## src/rtl/store_narrow_32to16_pkg.sv

```systemverilog
`default_nettype none
// ============================================================================
// Module      : store_narrow_pkg
// Description : Shared encodings for the 32->16 store narrowing bridge:
//               store size codes, FSM state codes, lane-enable levels and
//               the alignment check helper.
// Revision    : 1.0 - initial release
// ============================================================================
package store_narrow_pkg;

    // CPU store size encodings
    localparam logic [1:0] SIZE_BYTE = 2'b00;
    localparam logic [1:0] SIZE_HALF = 2'b01;
    localparam logic [1:0] SIZE_WORD = 2'b10;
    localparam logic [1:0] SIZE_RSVD = 2'b11;

    // Bridge FSM state encodings
    localparam logic [1:0] c_st_idle  = 2'd0;
    localparam logic [1:0] c_st_beat1 = 2'd1;
    localparam logic [1:0] c_st_beat2 = 2'd2;
    localparam logic [1:0] c_st_err   = 2'd3;

    // SRAM byte lanes are enabled by driving them low
    localparam logic c_lane_on  = 1'b0;
    localparam logic c_lane_off = 1'b1;

    // A store is illegal if its address is not a multiple of its size,
    // or if it uses the reserved size code.
    function automatic logic is_misaligned(input logic [1:0] size,
                                           input logic [1:0] addr_lo);
        logic r;
        r = 1'b0;
        case (size)
            SIZE_BYTE: r = 1'b0;
            SIZE_HALF: r = addr_lo[0];
            SIZE_WORD: r = |addr_lo;
            default:   r = 1'b1;
        endcase
        return r;
    endfunction

endpackage
`default_nettype wire

```

## src/rtl/store_narrow_32to16_lane_pack.sv

```systemverilog
`default_nettype none
// ============================================================================
// Module      : store_lane_pack
// Description : Combinational big-endian lane packer. Maps a store request
//               (size, low address bits, 32-bit right-justified data) and a
//               beat select onto 16-bit SRAM data plus active-low byte
//               lane enables. Even byte address lands in the upper lane.
// Revision    : 1.0 - initial release
// ============================================================================
module store_lane_pack
    import store_narrow_pkg::*;
(
    input  logic [1:0]  i_size,
    input  logic [1:0]  i_addr_lo,
    input  logic [31:0] i_data,
    input  logic        i_beat_sel,   // 0 = first beat, 1 = second word beat
    output logic [15:0] o_sram_data,
    output logic        o_ub_n,
    output logic        o_lb_n,
    output logic        o_misaligned
);

    // Select data half and lane enables for the requested beat
    always_comb begin
        o_sram_data  = 16'h0000;
        o_ub_n       = c_lane_off;
        o_lb_n       = c_lane_off;
        o_misaligned = is_misaligned(i_size, i_addr_lo);
        if (i_beat_sel) begin
            // second half of a word: low halfword, both lanes
            o_sram_data = i_data[15:0];
            o_ub_n      = c_lane_on;
            o_lb_n      = c_lane_on;
        end else begin
            case (i_size)
                SIZE_BYTE: begin
                    // replicate so either lane carries the byte
                    o_sram_data = {i_data[7:0], i_data[7:0]};
                    if (i_addr_lo[0]) begin
                        o_lb_n = c_lane_on;
                    end else begin
                        o_ub_n = c_lane_on;
                    end
                end
                SIZE_HALF: begin
                    o_sram_data = i_data[15:0];
                    o_ub_n      = c_lane_on;
                    o_lb_n      = c_lane_on;
                end
                SIZE_WORD: begin
                    o_sram_data = i_data[31:16];
                    o_ub_n      = c_lane_on;
                    o_lb_n      = c_lane_on;
                end
                default: begin
                    o_sram_data = 16'h0000;
                end
            endcase
        end
    end

endmodule
`default_nettype wire

```

## src/rtl/store_narrow_32to16.sv

```systemverilog
`default_nettype none
// ============================================================================
// Module      : store_narrow_32to16
// Description : MEM-stage store bridge. Accepts byte/half/word CPU stores and
//               issues them as one or two halfword beats on a 16-bit SRAM
//               write port (big-endian). Misaligned or reserved-size stores
//               produce a one-cycle storeError pulse and no SRAM beat.
//               Optional macro STORE_NARROW_BUFFER_EN adds a one-entry
//               request buffer so a store can be accepted while busy and
//               launched with no idle bubble.
// Revision    : 1.0 - initial release
// ============================================================================
module store_narrow_32to16
    import store_narrow_pkg::*;
#(
    parameter int ADDR_WIDTH = 18
)
(
    input  logic                  clock,
    input  logic                  reset_n,
    input  logic                  storeValid,
    output logic                  storeReady,
    input  logic [31:0]           storeAddress,
    input  logic [31:0]           storeData,
    input  logic [1:0]            storeSize,
    output logic                  storeError,
    output logic                  sramReq,
    input  logic                  sramAck,
    output logic [ADDR_WIDTH-1:0] sramAddr,
    output logic [15:0]           sramData,
    output logic                  sramUB_n,
    output logic                  sramLB_n,
    output logic                  sramWE_n
);

    localparam logic [ADDR_WIDTH-1:0] c_hw_one = {{(ADDR_WIDTH-1){1'b0}}, 1'b1};

    logic [1:0]            r_state;
    logic                  r_req;
    logic                  r_err;
    logic                  r_ub_n;
    logic                  r_lb_n;
    logic                  r_cap_word;
    logic [15:0]           r_cap_lo;
    logic [ADDR_WIDTH-1:0] r_addr;
    logic [15:0]           r_data;

    logic                  w_idle;
    logic                  w_hs;
    logic                  w_done;
    logic                  w_to_beat2;
    logic                  w_launch;
    logic [1:0]            w_src_size;
    logic [ADDR_WIDTH:0]   w_src_addr;
    logic [31:0]           w_src_data;

    logic [1:0]            w_pk_size;
    logic [1:0]            w_pk_addr_lo;
    logic [31:0]           w_pk_data;
    logic [15:0]           w_pk_sram_data;
    logic                  w_pk_ub_n;
    logic                  w_pk_lb_n;
    logic                  w_pk_mis;

    // Address bits above the SRAM halfword range are discarded
    logic                  w_unused;
    assign w_unused = &{1'b0, storeAddress[31:ADDR_WIDTH+1]};

    assign w_idle     = (r_state == c_st_idle);
    assign w_hs       = storeValid & storeReady;
    assign w_to_beat2 = (r_state == c_st_beat1) & sramAck & r_cap_word;
    assign w_done     = ((r_state == c_st_beat1) & sramAck & ~r_cap_word)
                      | ((r_state == c_st_beat2) & sramAck)
                      |  (r_state == c_st_err);

`ifdef STORE_NARROW_BUFFER_EN
    logic                  r_buf_valid;
    logic [1:0]            r_buf_size;
    logic [ADDR_WIDTH:0]   r_buf_addr;
    logic [31:0]           r_buf_data;

    assign storeReady = ~r_buf_valid;
    // A held request always takes priority over a fresh one at completion
    assign w_src_size = r_buf_valid ? r_buf_size : storeSize;
    assign w_src_addr = r_buf_valid ? r_buf_addr : storeAddress[ADDR_WIDTH:0];
    assign w_src_data = r_buf_valid ? r_buf_data : storeData;
    assign w_launch   = (w_idle & w_hs) | (w_done & (r_buf_valid | w_hs));

    // Hold a request accepted while a transfer is still in progress
    always_ff @(posedge clock) begin
        if (!reset_n) begin
            r_buf_valid <= 1'b0;
            r_buf_size  <= SIZE_BYTE;
            r_buf_addr  <= '0;
            r_buf_data  <= 32'h0;
        end else if (w_done & r_buf_valid) begin
            r_buf_valid <= 1'b0;
        end else if (w_hs & ~w_idle & ~w_done) begin
            r_buf_valid <= 1'b1;
            r_buf_size  <= storeSize;
            r_buf_addr  <= storeAddress[ADDR_WIDTH:0];
            r_buf_data  <= storeData;
        end
    end
`else
    assign storeReady = w_idle;
    assign w_src_size = storeSize;
    assign w_src_addr = storeAddress[ADDR_WIDTH:0];
    assign w_src_data = storeData;
    assign w_launch   = w_idle & w_hs;
`endif

    // Beat 2 of a word and a new launch never coincide, so one packer serves both
    assign w_pk_size    = w_to_beat2 ? SIZE_WORD            : w_src_size;
    assign w_pk_addr_lo = w_to_beat2 ? 2'b00                : w_src_addr[1:0];
    assign w_pk_data    = w_to_beat2 ? {16'h0000, r_cap_lo} : w_src_data;

    store_lane_pack u_lane_pack (
        .i_size       (w_pk_size),
        .i_addr_lo    (w_pk_addr_lo),
        .i_data       (w_pk_data),
        .i_beat_sel   (w_to_beat2),
        .o_sram_data  (w_pk_sram_data),
        .o_ub_n       (w_pk_ub_n),
        .o_lb_n       (w_pk_lb_n),
        .o_misaligned (w_pk_mis)
    );

    // Bridge FSM with registered SRAM-side outputs
    always_ff @(posedge clock) begin
        if (!reset_n) begin
            r_state    <= c_st_idle;
            r_req      <= 1'b0;
            r_err      <= 1'b0;
            r_ub_n     <= c_lane_off;
            r_lb_n     <= c_lane_off;
            r_addr     <= '0;
            r_data     <= 16'h0000;
            r_cap_word <= 1'b0;
            r_cap_lo   <= 16'h0000;
        end else if (w_launch) begin
            r_cap_lo   <= w_src_data[15:0];
            r_cap_word <= (w_src_size == SIZE_WORD);
            if (w_pk_mis) begin
                r_state <= c_st_err;
                r_err   <= 1'b1;
                r_req   <= 1'b0;
                r_ub_n  <= c_lane_off;
                r_lb_n  <= c_lane_off;
            end else begin
                r_state <= c_st_beat1;
                r_err   <= 1'b0;
                r_req   <= 1'b1;
                r_addr  <= w_src_addr[ADDR_WIDTH:1];
                r_data  <= w_pk_sram_data;
                r_ub_n  <= w_pk_ub_n;
                r_lb_n  <= w_pk_lb_n;
            end
        end else if (w_to_beat2) begin
            // beat-1 halfword address is even, so +1 cannot carry out
            r_state <= c_st_beat2;
            r_addr  <= r_addr + c_hw_one;
            r_data  <= w_pk_sram_data;
            r_ub_n  <= w_pk_ub_n;
            r_lb_n  <= w_pk_lb_n;
        end else if (w_done) begin
            r_state <= c_st_idle;
            r_req   <= 1'b0;
            r_err   <= 1'b0;
            r_ub_n  <= c_lane_off;
            r_lb_n  <= c_lane_off;
        end
    end

    assign storeError = r_err;
    assign sramReq    = r_req;
    assign sramWE_n   = ~r_req;
    assign sramAddr   = r_addr;
    assign sramData   = r_data;
    assign sramUB_n   = r_ub_n;
    assign sramLB_n   = r_lb_n;

endmodule
`default_nettype wire
```

## config.mk

```make
export PLATFORM = asap7
export DESIGN_NAME = store_narrow_32to16
export DESIGN_NICKNAME = d
export VERILOG_FILES = /design/src/rtl/store_narrow_32to16_pkg.sv /design/src/rtl/store_narrow_32to16_lane_pack.sv /design/src/rtl/store_narrow_32to16.sv
export SDC_FILE = /design/constraint.sdc
export NUM_CORES = 1
export LEC_CHECK = 0
export ABC_CLOCK_PERIOD_IN_PS = 250
export BUFFER_PORTS_ARGS = -buffer_cell BUFx2_ASAP7_75t_R
export CORE_MARGIN = 2
export CORE_UTILIZATION = 33
export CORNER = TC
export CTS_BUF_LIST = BUFx8_ASAP7_75t_R
export DETAILED_ROUTE_END_ITERATION = 10
export PLACE_DENSITY_LB_ADDON = 0.3
export SETUP_SLACK_MARGIN = 15.0
export SYNTH_ARGS = -nofsm -noshare
export SYNTH_HDL_FRONTEND = slang
export SYNTH_SLANG_ARGS = --single-unit
```

## constraint.sdc

```tcl
# times in ps, capacitances in fF
create_clock -name clock -period 250 [get_ports clock]
set_input_delay 12.5 -clock clock [delete_from_list [all_inputs] [get_ports clock]]
set_output_delay 12.5 -clock clock [all_outputs]
set_load 2 [all_outputs]
```

==> results of run 1 <==
==> registers in the layout, summed over array words and instances, names as in the netlist, 2 cells and up <==
signal	count
sramData	16
r_cap_lo	16
sramAddr	18
r_state	2
==> report_power, final <==
group          switching (W)  internal (W)  leakage (nW)
sequential         0.0000124      0.000302          12.7
combinational      0.0000963      0.000116          53.3
clock               0.000104      0.000152          2.83
==> repair_timing <==
action,CTS,global route
setup buffers,12,10
endpoints found under the hold margin,13,0
hold buffers,13,0
setup endpoints to repair,51,38
pin swaps,10,25
gates resized for setup,14,10
cloned,4,0
==> cell usage after synthesis (all sizes together) <==
cell    count
NOR2       12
NAND2      32
OR3        11
AO221      26
OAI21       3
OA21       28
AND2       18
AOI221      1
AO21       20
AO32        9
NAND3       2
OR2         7
BUF        31
OR4        14
AOI21       5
AND4        2
INV        53
AND3       15
DFFHQN     57
OR5         3
OA211      43
==> tightest hold or removal path, delay by kind of cell <==
| kind | cells | cell delay [ps] |
|---|---|---|
| buffers and inverters | 1 | 15 |
| and+or+nand+nor | 1 | 10 |
| AOI/OAI and AO/OA | 2 | 31 |
==> logic make-up (layout without fill, tap and decap cells) <==
family                 after synthesis  count (layout)  share of synthesized area
AND/OR/NAND/NOR                    116             119                      0.226
flip-flops                          57              57                      0.344
buffers and inverters               84             253                      0.107
AO/OA/AOI/OAI                      135             135                      0.323
==> area by class of cell <==
| class | instances | area share |
|---|---|---|
| clock inverter | 4 | 0.00347 |
| sequential | 57 | 0.247 |
| timing repair buffer | 185 | 0.240 |
| clock buffer | 11 | 0.0286 |
| inverter | 53 | 0.0353 |
| multi-input combinational | 254 | 0.407 |
| tap | 88 | 0.0382 |
==> metrics by stage <==
stage                     area [um^2]  total power (W)
after detailed placement         60.7         0.000513
after CTS                        66.0         0.000779
after global routing             67.2         0.000806
after floorplan                  49.0         0.000453
final                            67.2         0.000783
after global placement           60.7         0.000512
==> per-layer routing <==
layer / wire [um] / vias to the layer above / global-route usage
M4: 149 / 72 / 0.0255
M2: 531 / 2357 / 0.135
M5: 71 / 2 / 0.0262
M7: 4 / - / 0.00197
M6: 0 / 2 / 0.000238
M3: 644 / 314 / 0.123
M1: - / 1753 / -
==> how the worst min path moves through the flow <==
stage                               to  slack, ps
final                      sramAddr[9]          3
after global routing       sramAddr[9]          1
after CTS                  sramAddr[9]          2
after detailed placement  r_cap_lo[11]         50
after global placement    r_cap_lo[12]         50
after floorplan            sramAddr[9]         29
==> impl_results.md, run 1 <==
- Status: finished, violations left
- Failing checks: negative setup slack
- R2r setup slk: -22 ps
- Relative slew slack: 0.750
- Lkg Pwr: 68.8 nW
- Leading area contributor after synthesis: DFFHQNx1
- Max Clk Rate: 3680 MHz
- Mapped Cells: 392
- R2R Path Start: r_state[1]
- Number of global-route vias before repair: 4,133
- Power per standard cell area: 11,600 nW/um^2
- Rows: 44
- Top delay family on crit path: buffers and inverters
- Die X-Extent: 16.1 um
- Slew @ Worst Pin: 80.2 ps
- Clock Skews: 3.74 ps
- Most common cell after layout, fill and taps aside: BUFx2
- First-pass DRT Iterations: 4
- H-tree Lvls: 3
- WP buf/inv: 4
- Most frequent cells in the layout: BUFx2, DFFHQNx1, INVx1
- Critical R2R Capture: sramData[2]
- Synth Area per Inst: 0.123 um^2
- Initial DRC Count: 95
- Routed WL: 1400 um
- Register bit total from synthesis: 57
- Total CTS buffers: 9
- Pre-CTS setup slack: -24.2 ps
- CP required: 291 ps
- Crit Path Class: reg -> reg
- Type of origin of the critical path: flip-flop
- Worst-skew pair later-pin latency: 53 ps
- Mapped Nets: 462
- Pin count of the biggest net entering global routing: 37
- Synth Cell Area: 48.3 um^2
- Routed vias/inst: 6.90
- Final setup violation count: 36
- CTS tree: built
- Bufs on Longest Clock Path: 2
- Ports: 110
- Port Buf Inserts: 96
- Cell depth of the worst setup path: 8
- GRT Util Overall: 0.0638
- Core Area: 142 um^2
- WP data arrival: 313 ps
- Critical path endpoint: sramData[2]
- Final hold viol count: 0
- GP Congestion: 0.577
- Multi-input gate area: 27.4 um^2
- Hold slack: 3.49 ps
- Cells after DPL: 598
- DRC: 0
- Clock transition at path regs: 15 ps
- Critical Path Max Stage Delay: 58 ps
- DR WL/cell: 2.15 um
- Area fraction of the dominant cell type after synthesis: 0.344
- Sink Count: 57
- Worst hold stages: 4
- Die ar.: 259 um^2
- Post-DRT Antenna Nets: 0
- Reg2Reg Depth: 8
- Final WS setup: -21.8 ps
- Die H: 16.1 um
- Share of layout cells above drive strength 1: 0.546
- HPWL Detailed: 1020 um
- CP Capture Type: flip-flop
- Seq/Total Area, Yosys: 0.344
- Antenna fix cells: 0
- Layout Utilization: 0.472
- Register Area: 16.6 um^2
- Gr ovfl total: 0
- Yosys cell types: 28
- Max-cap viol count: 0
- Hold Crit Start: storeAddress[10]
- Root buf cell: BUFx8
- CP dominant cell by count: BUFx6f
- Critical-path top delay cell: OR4x2
- Worst-path cell chain: BUFx3, INVx4, OR4x2, BUFx6f, NAND2x2, BUFx6f, OA211x2, OA21x2
- Area delta synth->final: 39.3%
- RSZ-0062 raised after global routing: true
- Syn. warnings: 1
- Total number of vias: 4,500
- Hold/Removal Path Class: in -> reg
- Final net count: 630
- Tcrit/Tclk final: 1.09
- Crit path time final: 272 ps
- Max-slew violations: 0
- Finished Layout Cells: 652
- Worst vdd rail ir drop: 3.43 mV
- Global-route wire length before repair: 2130 um
- Filler cell count: 743
- Starting Density: 0.339
- Critical path origin: r_state[1]
- Top post-synthesis cells by area: DFFHQNx1, OA211x2, AO221x1, OA21x2, NAND2x1
- Fin Setup TNS: -610 ps
- CP max FO: 8
Note: power is estimated with default switching activity, not from simulation.
==> run 2: changes to the inputs <==
- CORE_UTILIZATION: 33 -> 49
==> run 2 against run 1 <==
Net effect:
- the run still ends with negative setup slack unresolved
- critical path depth decreased by 2
- worst setup slack improved by 2.3 ps
- via count decreased by 1.9%
- global-route usage is 1.6 points higher
- sequential share of layout area is 0.81 points higher
- power increased by 0.11%
- maximum frequency rose by 0.86%
- flip-flop and latch count stayed put
- clock skew fell by 1.3 ps
- cell count shrank 4.4%
- register-to-register slack improved by 2 ps
- critical path type unchanged
==> impl_results.md, run 2 (synthesis gave the netlist of run 1 again) <==
- Max-cap viol count: 0 (unchanged)
- Power per standard cell area: 12,000 nW/um^2 (was 11,600 nW/um^2)
- Worst hold stages: 4 (unchanged)
- Die X-Extent: 13.9 um (was 16.1 um)
- Lkg Pwr: 65.9 nW (was 68.8 nW)
- Total number of vias: 4,414 (was 4,500)
- DR WL/cell: 2.08 um (was 2.15 um)
- Critical R2R Capture: sramAddr[8] (was sramData[2])
- Total CTS buffers: 9 (unchanged)
- R2R Path Start: sramAddr[2] (was r_state[1])
- Hold worst-path end: sramAddr[9] (unchanged)
- Clock Skews: 2.43 ps (was 3.74 ps)
- GRT Util Overall: 0.0797 (was 0.0638)
- Slew @ Worst Pin: 64.1 ps (was 80.2 ps)
- Sink Count: 57 (unchanged)
- H-tree Lvls: 3 (unchanged)
- Crit path time final: 269 ps (was 272 ps)
- Routed wl M4: 164 um (was 149 um)
- Max-slew violations: 0 (unchanged)
- Number of global-route vias before repair: 4,075 (was 4,133)
- Gr ovfl total: 0 (unchanged)
- Hold Crit Start: storeAddress[10] (unchanged)
- Most frequent cells in the layout: BUFx2, DFFHQNx1, INVx1 (unchanged)
- Hold slack: 3.62 ps (was 3.49 ps)
- Worst vdd rail ir drop: 4.25 mV (was 3.43 mV)
- Largest register FFs: 18 (unchanged)
- Failing checks: negative setup slack (unchanged)
- Area of placed instances: 59.3 um^2 (was 60.7 um^2)
- Rows: 36 (was 44)
- Pin count of the biggest net entering global routing: 43 (was 37)
- Routed WL: 1300 um (was 1400 um)
- RSZ-0062 raised after global routing: true (unchanged)
- Max Clk Rate: 3710 MHz (was 3680 MHz)
- Final setup violation count: 38 (was 36)
- Final WS setup: -19.4 ps (was -21.8 ps)
- HPWL Detailed: 935 um (was 1020 um)
- Final net count: 616 (was 630)
- CP required: 297 ps (was 291 ps)
- M3 wire len: 595 um (was 644 um)
- Starting Density: 0.505 (was 0.339)
- CTS tree: built (unchanged)
- Core Area: 95.5 um^2 (was 142 um^2)
- Die ar.: 194 um^2 (was 259 um^2)
- Port Buf Inserts: 96 (unchanged)
- Type of origin of the critical path: flip-flop (unchanged)
- Status: finished, violations left (unchanged)
- Initial DRC Count: 186 (was 95)
- Relative slew slack: 0.800 (was 0.750)
- Root buf cell: BUFx8 (unchanged)
- Final Cell Area: 65.2 um^2 (was 67.2 um^2)
- Area delta synth->final: 35.0% (was 39.3%)
- Hold/Removal Path Class: in -> reg (unchanged)
- GP Congestion: 0.591 (was 0.577)
- Pre-CTS setup slack: -29.5 ps (was -24.2 ps)
- Crit Path Class: reg -> reg (unchanged)
- Tcrit/Tclk final: 1.08 (was 1.09)
- Reg2Reg Depth: 6 (was 8)
- WP data arrival: 316 ps (was 313 ps)
- Fin Setup TNS: -455 ps (was -610 ps)
- Clock transition at path regs: 14 ps (was 15 ps)
- DRC: 0 (unchanged)
- CP Capture Type: flip-flop (unchanged)
- Share of layout cells above drive strength 1: 0.535 (was 0.546)
- Final hold viol count: 0 (unchanged)
- CP max FO: 5 (was 8)
- Die H: 13.9 um (was 16.1 um)
- First-pass DRT Iterations: 4 (unchanged)
- Bufs on Longest Clock Path: 2 (unchanged)
- Antenna fix cells: 0 (unchanged)
- Filler cell count: 499 (was 743)
- Most common cell after layout, fill and taps aside: BUFx2 (unchanged)
- M2 WL: 462 um (was 531 um)
- Routed vias/inst: 7.09 (was 6.90)
- Post-DRT Antenna Nets: 0 (unchanged)
- R2r setup slk: -19 ps (was -22 ps)
- Worst-skew pair later-pin latency: 52 ps (was 53 ps)
- Ports: 110 (unchanged)
- Global-route wire length before repair: 2040 um (was 2130 um)
==> run 2: area by class of cell <==
type	instances	area, um^2	area share
timing repair buffer	172	14.6	0.224
inverter	53	2.38	0.0365
sequential	57	16.6	0.255
tap	72	2.10	0.0322
clock buffer	12	2.10	0.0322
multi-input combinational	253	27.1	0.416
clock inverter	4	0.219	0.00336
==> run 2: what timing repair did <==
action	in CTS	in global routing
endpoints found under the hold margin	13	0
cloned	3	0
pin swaps	23	14
hold buffers	13	0
resized for setup	15	5
setup endpoints to repair	55	55
setup buffers	12	4
==> run 2: worst max path at each step <==
stage                     start      endpoint  slack [ps]
finish              sramAddr[2]   sramAddr[8]         -19
global route         r_state[1]   sramData[0]         -23
CTS                 sramAddr[2]   sramAddr[8]         -16
detailed placement   r_state[0]   sramData[3]         -29
global placement     r_state[0]  sramData[11]         -26
floorplan           sramAddr[7]  sramAddr[17]         -25
==> run 2: critical path, cell delays in order (launching register included) <==
cell,delay (ps)
DFFHQNx1,56
OR4x1,48
BUFx3,27
OR2x6,29
OA211x2,32
OR4x1,37
OA211x2,36
==> run 2: metrics by stage <==
step / utilization / instances / power [W]
5_1_grt: 0.682 / 623 / 0.000805
3_3_place_gp: 0.621 / 575 / 0.000504
3_5_place_dp: 0.621 / 575 / 0.000506
4_1_cts: 0.677 / 619 / 0.000783
2_1_floorplan: - / 392 / 0.000453
6_report: 0.682 / 623 / 0.000784
==> run 2: power by group <==
part | internal (W) | switching, W
sequential | 0.000302 | 0.0000131
clock | 0.000165 | 0.000104
combinational | 0.000106 | 0.0000921
==> run 2: routing by layer <==
| metal | part of all wire | vias to the layer above | track usage |
|---|---|---|---|
| M6 | 0 | 0 | 0 |
| M1 | - | 1723 | - |
| M7 | 0 | - | 0 |
| M4 | 0.13 | 73 | 0.0376 |
| M2 | 0.36 | 2281 | 0.169 |
| M3 | 0.46 | 337 | 0.153 |
| M5 | 0.057 | 0 | 0.0308 |
==> run 3: changes to the inputs <==
- CORE_UTILIZATION: 49 -> 48
- CTS_BUF_LIST: BUFx8_ASAP7_75t_R -> default
==> run 3 against run 2 <==
Net effect:
- the flow still finishes with violations (negative setup slack)
- largest power group unchanged
- highest routed layer unchanged
- critical path type unchanged
- flip-flop and latch count is the same
- count of clock-buffer cells in the layout is 4 higher
- critical path depth rose by 2
- first-iteration DRC count shrank 6.5%
- combinational power grew 25%
==> impl_results.md, run 3 (synthesis gave the netlist of run 1 again) <==
- Final hold viol count: 0 (unchanged)
- Die ar.: 197 um^2 (was 194 um^2)
- Status: finished, violations left (unchanged)
- Max Clk Rate: 3610 MHz (was 3710 MHz)
- Power after layout: 0.000771 W (was 0.000784 W)
- Core Area: 96.6 um^2 (was 95.5 um^2)
- Final net count: 672 (was 616)
- GRT Util Overall: 0.0919 (was 0.0797)
- Layout Utilization: 0.736 (was 0.682)
- Max-slew violations: 0 (unchanged)
- Relative slew slack: 0.773 (was 0.800)
- Clock transition at path regs: 30 ps (was 14 ps)
- Slew @ Worst Pin: 72.5 ps (was 64.1 ps)
- Critical path endpoint: sramData[0] (was sramAddr[8])
- Reg2Reg Depth: 8 (was 6)
- Antenna fix cells: 0 (unchanged)
- Crit path time final: 277 ps (was 269 ps)
- Tcrit/Tclk final: 1.11 (was 1.08)
- Clock Skews: 5.60 ps (was 2.43 ps)
- Fin Setup TNS: -808 ps (was -455 ps)
- Die X-Extent: 14.0 um (was 13.9 um)
- HPWL Detailed: 947 um (was 935 um)
- Gr ovfl total: 0 (unchanged)
- Area delta synth->final: 47.4% (was 35.0%)
- Rows: 36 (unchanged)
- Worst vdd rail ir drop: 3.89 mV (was 4.25 mV)
- Failing checks: negative setup slack (unchanged)
- Bufs on Longest Clock Path: 2 (unchanged)
- Total number of vias: 4,983 (was 4,414)
- Starting Density: 0.500 (was 0.505)
- Initial DRC Count: 174 (was 186)
- Root buf cell: BUFx2 (was BUFx8)
- Share of layout cells above drive strength 1: 0.591 (was 0.535)
- CTS tree: built (unchanged)
- Largest register FFs: 18 (unchanged)
- Final setup violation count: 52 (was 38)
- Routed WL: 1560 um (was 1300 um)
- Hold/Removal Path Class: in -> reg (unchanged)
- R2R Path Start: r_state[1] (was sramAddr[2])
- DR WL/cell: 2.29 um (was 2.08 um)
- Crit Path Class: reg -> reg (unchanged)
- R2r setup slk: -27 ps (was -19 ps)
- CP Capture Type: flip-flop (unchanged)
- Type of origin of the critical path: flip-flop (unchanged)
- CP required: 300 ps (was 297 ps)
- Area of placed instances: 59.0 um^2 (was 59.3 um^2)
- GP Congestion: 0.565 (was 0.591)
- Post-DRT Antenna Nets: 0 (unchanged)
- Ports: 110 (unchanged)
- Most frequent cells in the layout: BUFx2, DFFHQNx1, BUFx3 (was BUFx2, DFFHQNx1, INVx1)
- DRC: 0 (unchanged)
- Final WS setup: -26.7 ps (was -19.4 ps)
- Sink Count: 57 (unchanged)
- Worst-skew pair later-pin latency: 62 ps (was 52 ps)
- Max-cap viol count: 0 (unchanged)
- Port Buf Inserts: 96 (unchanged)
- WP data arrival: 327 ps (was 316 ps)
- Lkg Pwr: 74.2 nW (was 65.9 nW)
- Most common cell after layout, fill and taps aside: BUFx2 (unchanged)
- Total CTS buffers: 9 (unchanged)
- Global-route wire length before repair: 2350 um (was 2040 um)
- Critical path origin: r_state[1] (was sramAddr[2])
- RSZ-0062 raised after global routing: true (unchanged)
- Pin count of the biggest net entering global routing: 42 (was 43)
- Hold slack: 2.01 ps (was 3.62 ps)
- CP max FO: 6 (was 5)
- First-pass DRT Iterations: 5 (was 4)
- Filler cell count: 458 (was 499)
- Critical R2R Capture: sramData[0] (was sramAddr[8])
- Number of global-route vias before repair: 4,525 (was 4,075)
- Die H: 14.0 um (was 13.9 um)
- Final Cell Area: 71.1 um^2 (was 65.2 um^2)
- H-tree Lvls: 3 (unchanged)
- Routed vias/inst: 7.34 (was 7.09)
- Power per standard cell area: 10,800 nW/um^2 (was 12,000 nW/um^2)
run 3: changes by cell type in the layout (fill, tap and decap cells not counted), sizes merged:
cell,change
BUF,+58
INV,-4
AND3,+1
AND4,+1
run 3: final cells by class:
type	count	area (um^2)	share of cell area
Inverter	53	2.39	0.0336
Tap cell	72	2.10	0.0295
Sequential cell	57	16.6	0.234
Timing Repair Buffer	226	20.5	0.288
Multi-Input combinational cell	255	27.9	0.392
Clock buffer	16	1.65	0.0232
run 3: power breakdown:
group | internal (W) | total, W | switching, W | leakage, nW
sequential | 0.000298 | 0.000313 | 0.0000142 | 12.8
clock | 0.000108 | 0.000210 | 0.000102 | 1.94
combinational | 0.000140 | 0.000248 | 0.000108 | 59.4
run 3: worst min-delay path by stage:
stage	end	slack [ps]	start	depth (start not counted)
after CTS	r_cap_lo[7]	0.4	storeData[7]	4
after detailed placement	r_cap_lo[8]	50	storeData[8]	2
after floorplan	sramAddr[9]	29	reset_n	2
after global routing	sramAddr[12]	0.8	storeAddress[13]	5
after global placement	r_cap_lo[11]	50	storeData[11]	2
final	sramAddr[12]	2	storeAddress[13]	5
run 3: critical path, cell delays in order (launching register included):
cell,delay [ps]
DFFHQNx1,59
BUFx6f,22
BUFx6f,18
NAND3x2,11
OR3x2,47
NAND2x2,31
BUFx6f,26
OA211x2,27
OA21x2,21
run 3: what timing repair did:
action                                  4_1_cts  5_1_grt
gates resized for setup                      50       10
pin swaps                                    37       16
endpoints found under the setup margin       46       57
cloned                                       11        0
hold buffers                                 35        3
setup buffers                                33        9
hold endpoints to repair                     27        3
run 3: per-stage QoR:
| step | setup slack (ps) | std cells |
|---|---|---|
| after global placement | -20.8 | 572 |
| after CTS | -23.1 | 667 |
| after floorplan | -24.8 | 392 |
| after detailed placement | -24.6 | 572 |
| final | -26.7 | 679 |
| after global routing | -29.4 | 679 |
run 3: routing by layer:
layer / GRT usage / vias up / wire length [um]
M1: - / 1840 / -
M2: 0.188 / 2622 / 526
M3: 0.189 / 436 / 747
M4: 0.0378 / 85 / 194
M5: 0.0315 / 0 / 89
M6: 0 / 0 / 0
M7: 0 / - / 0
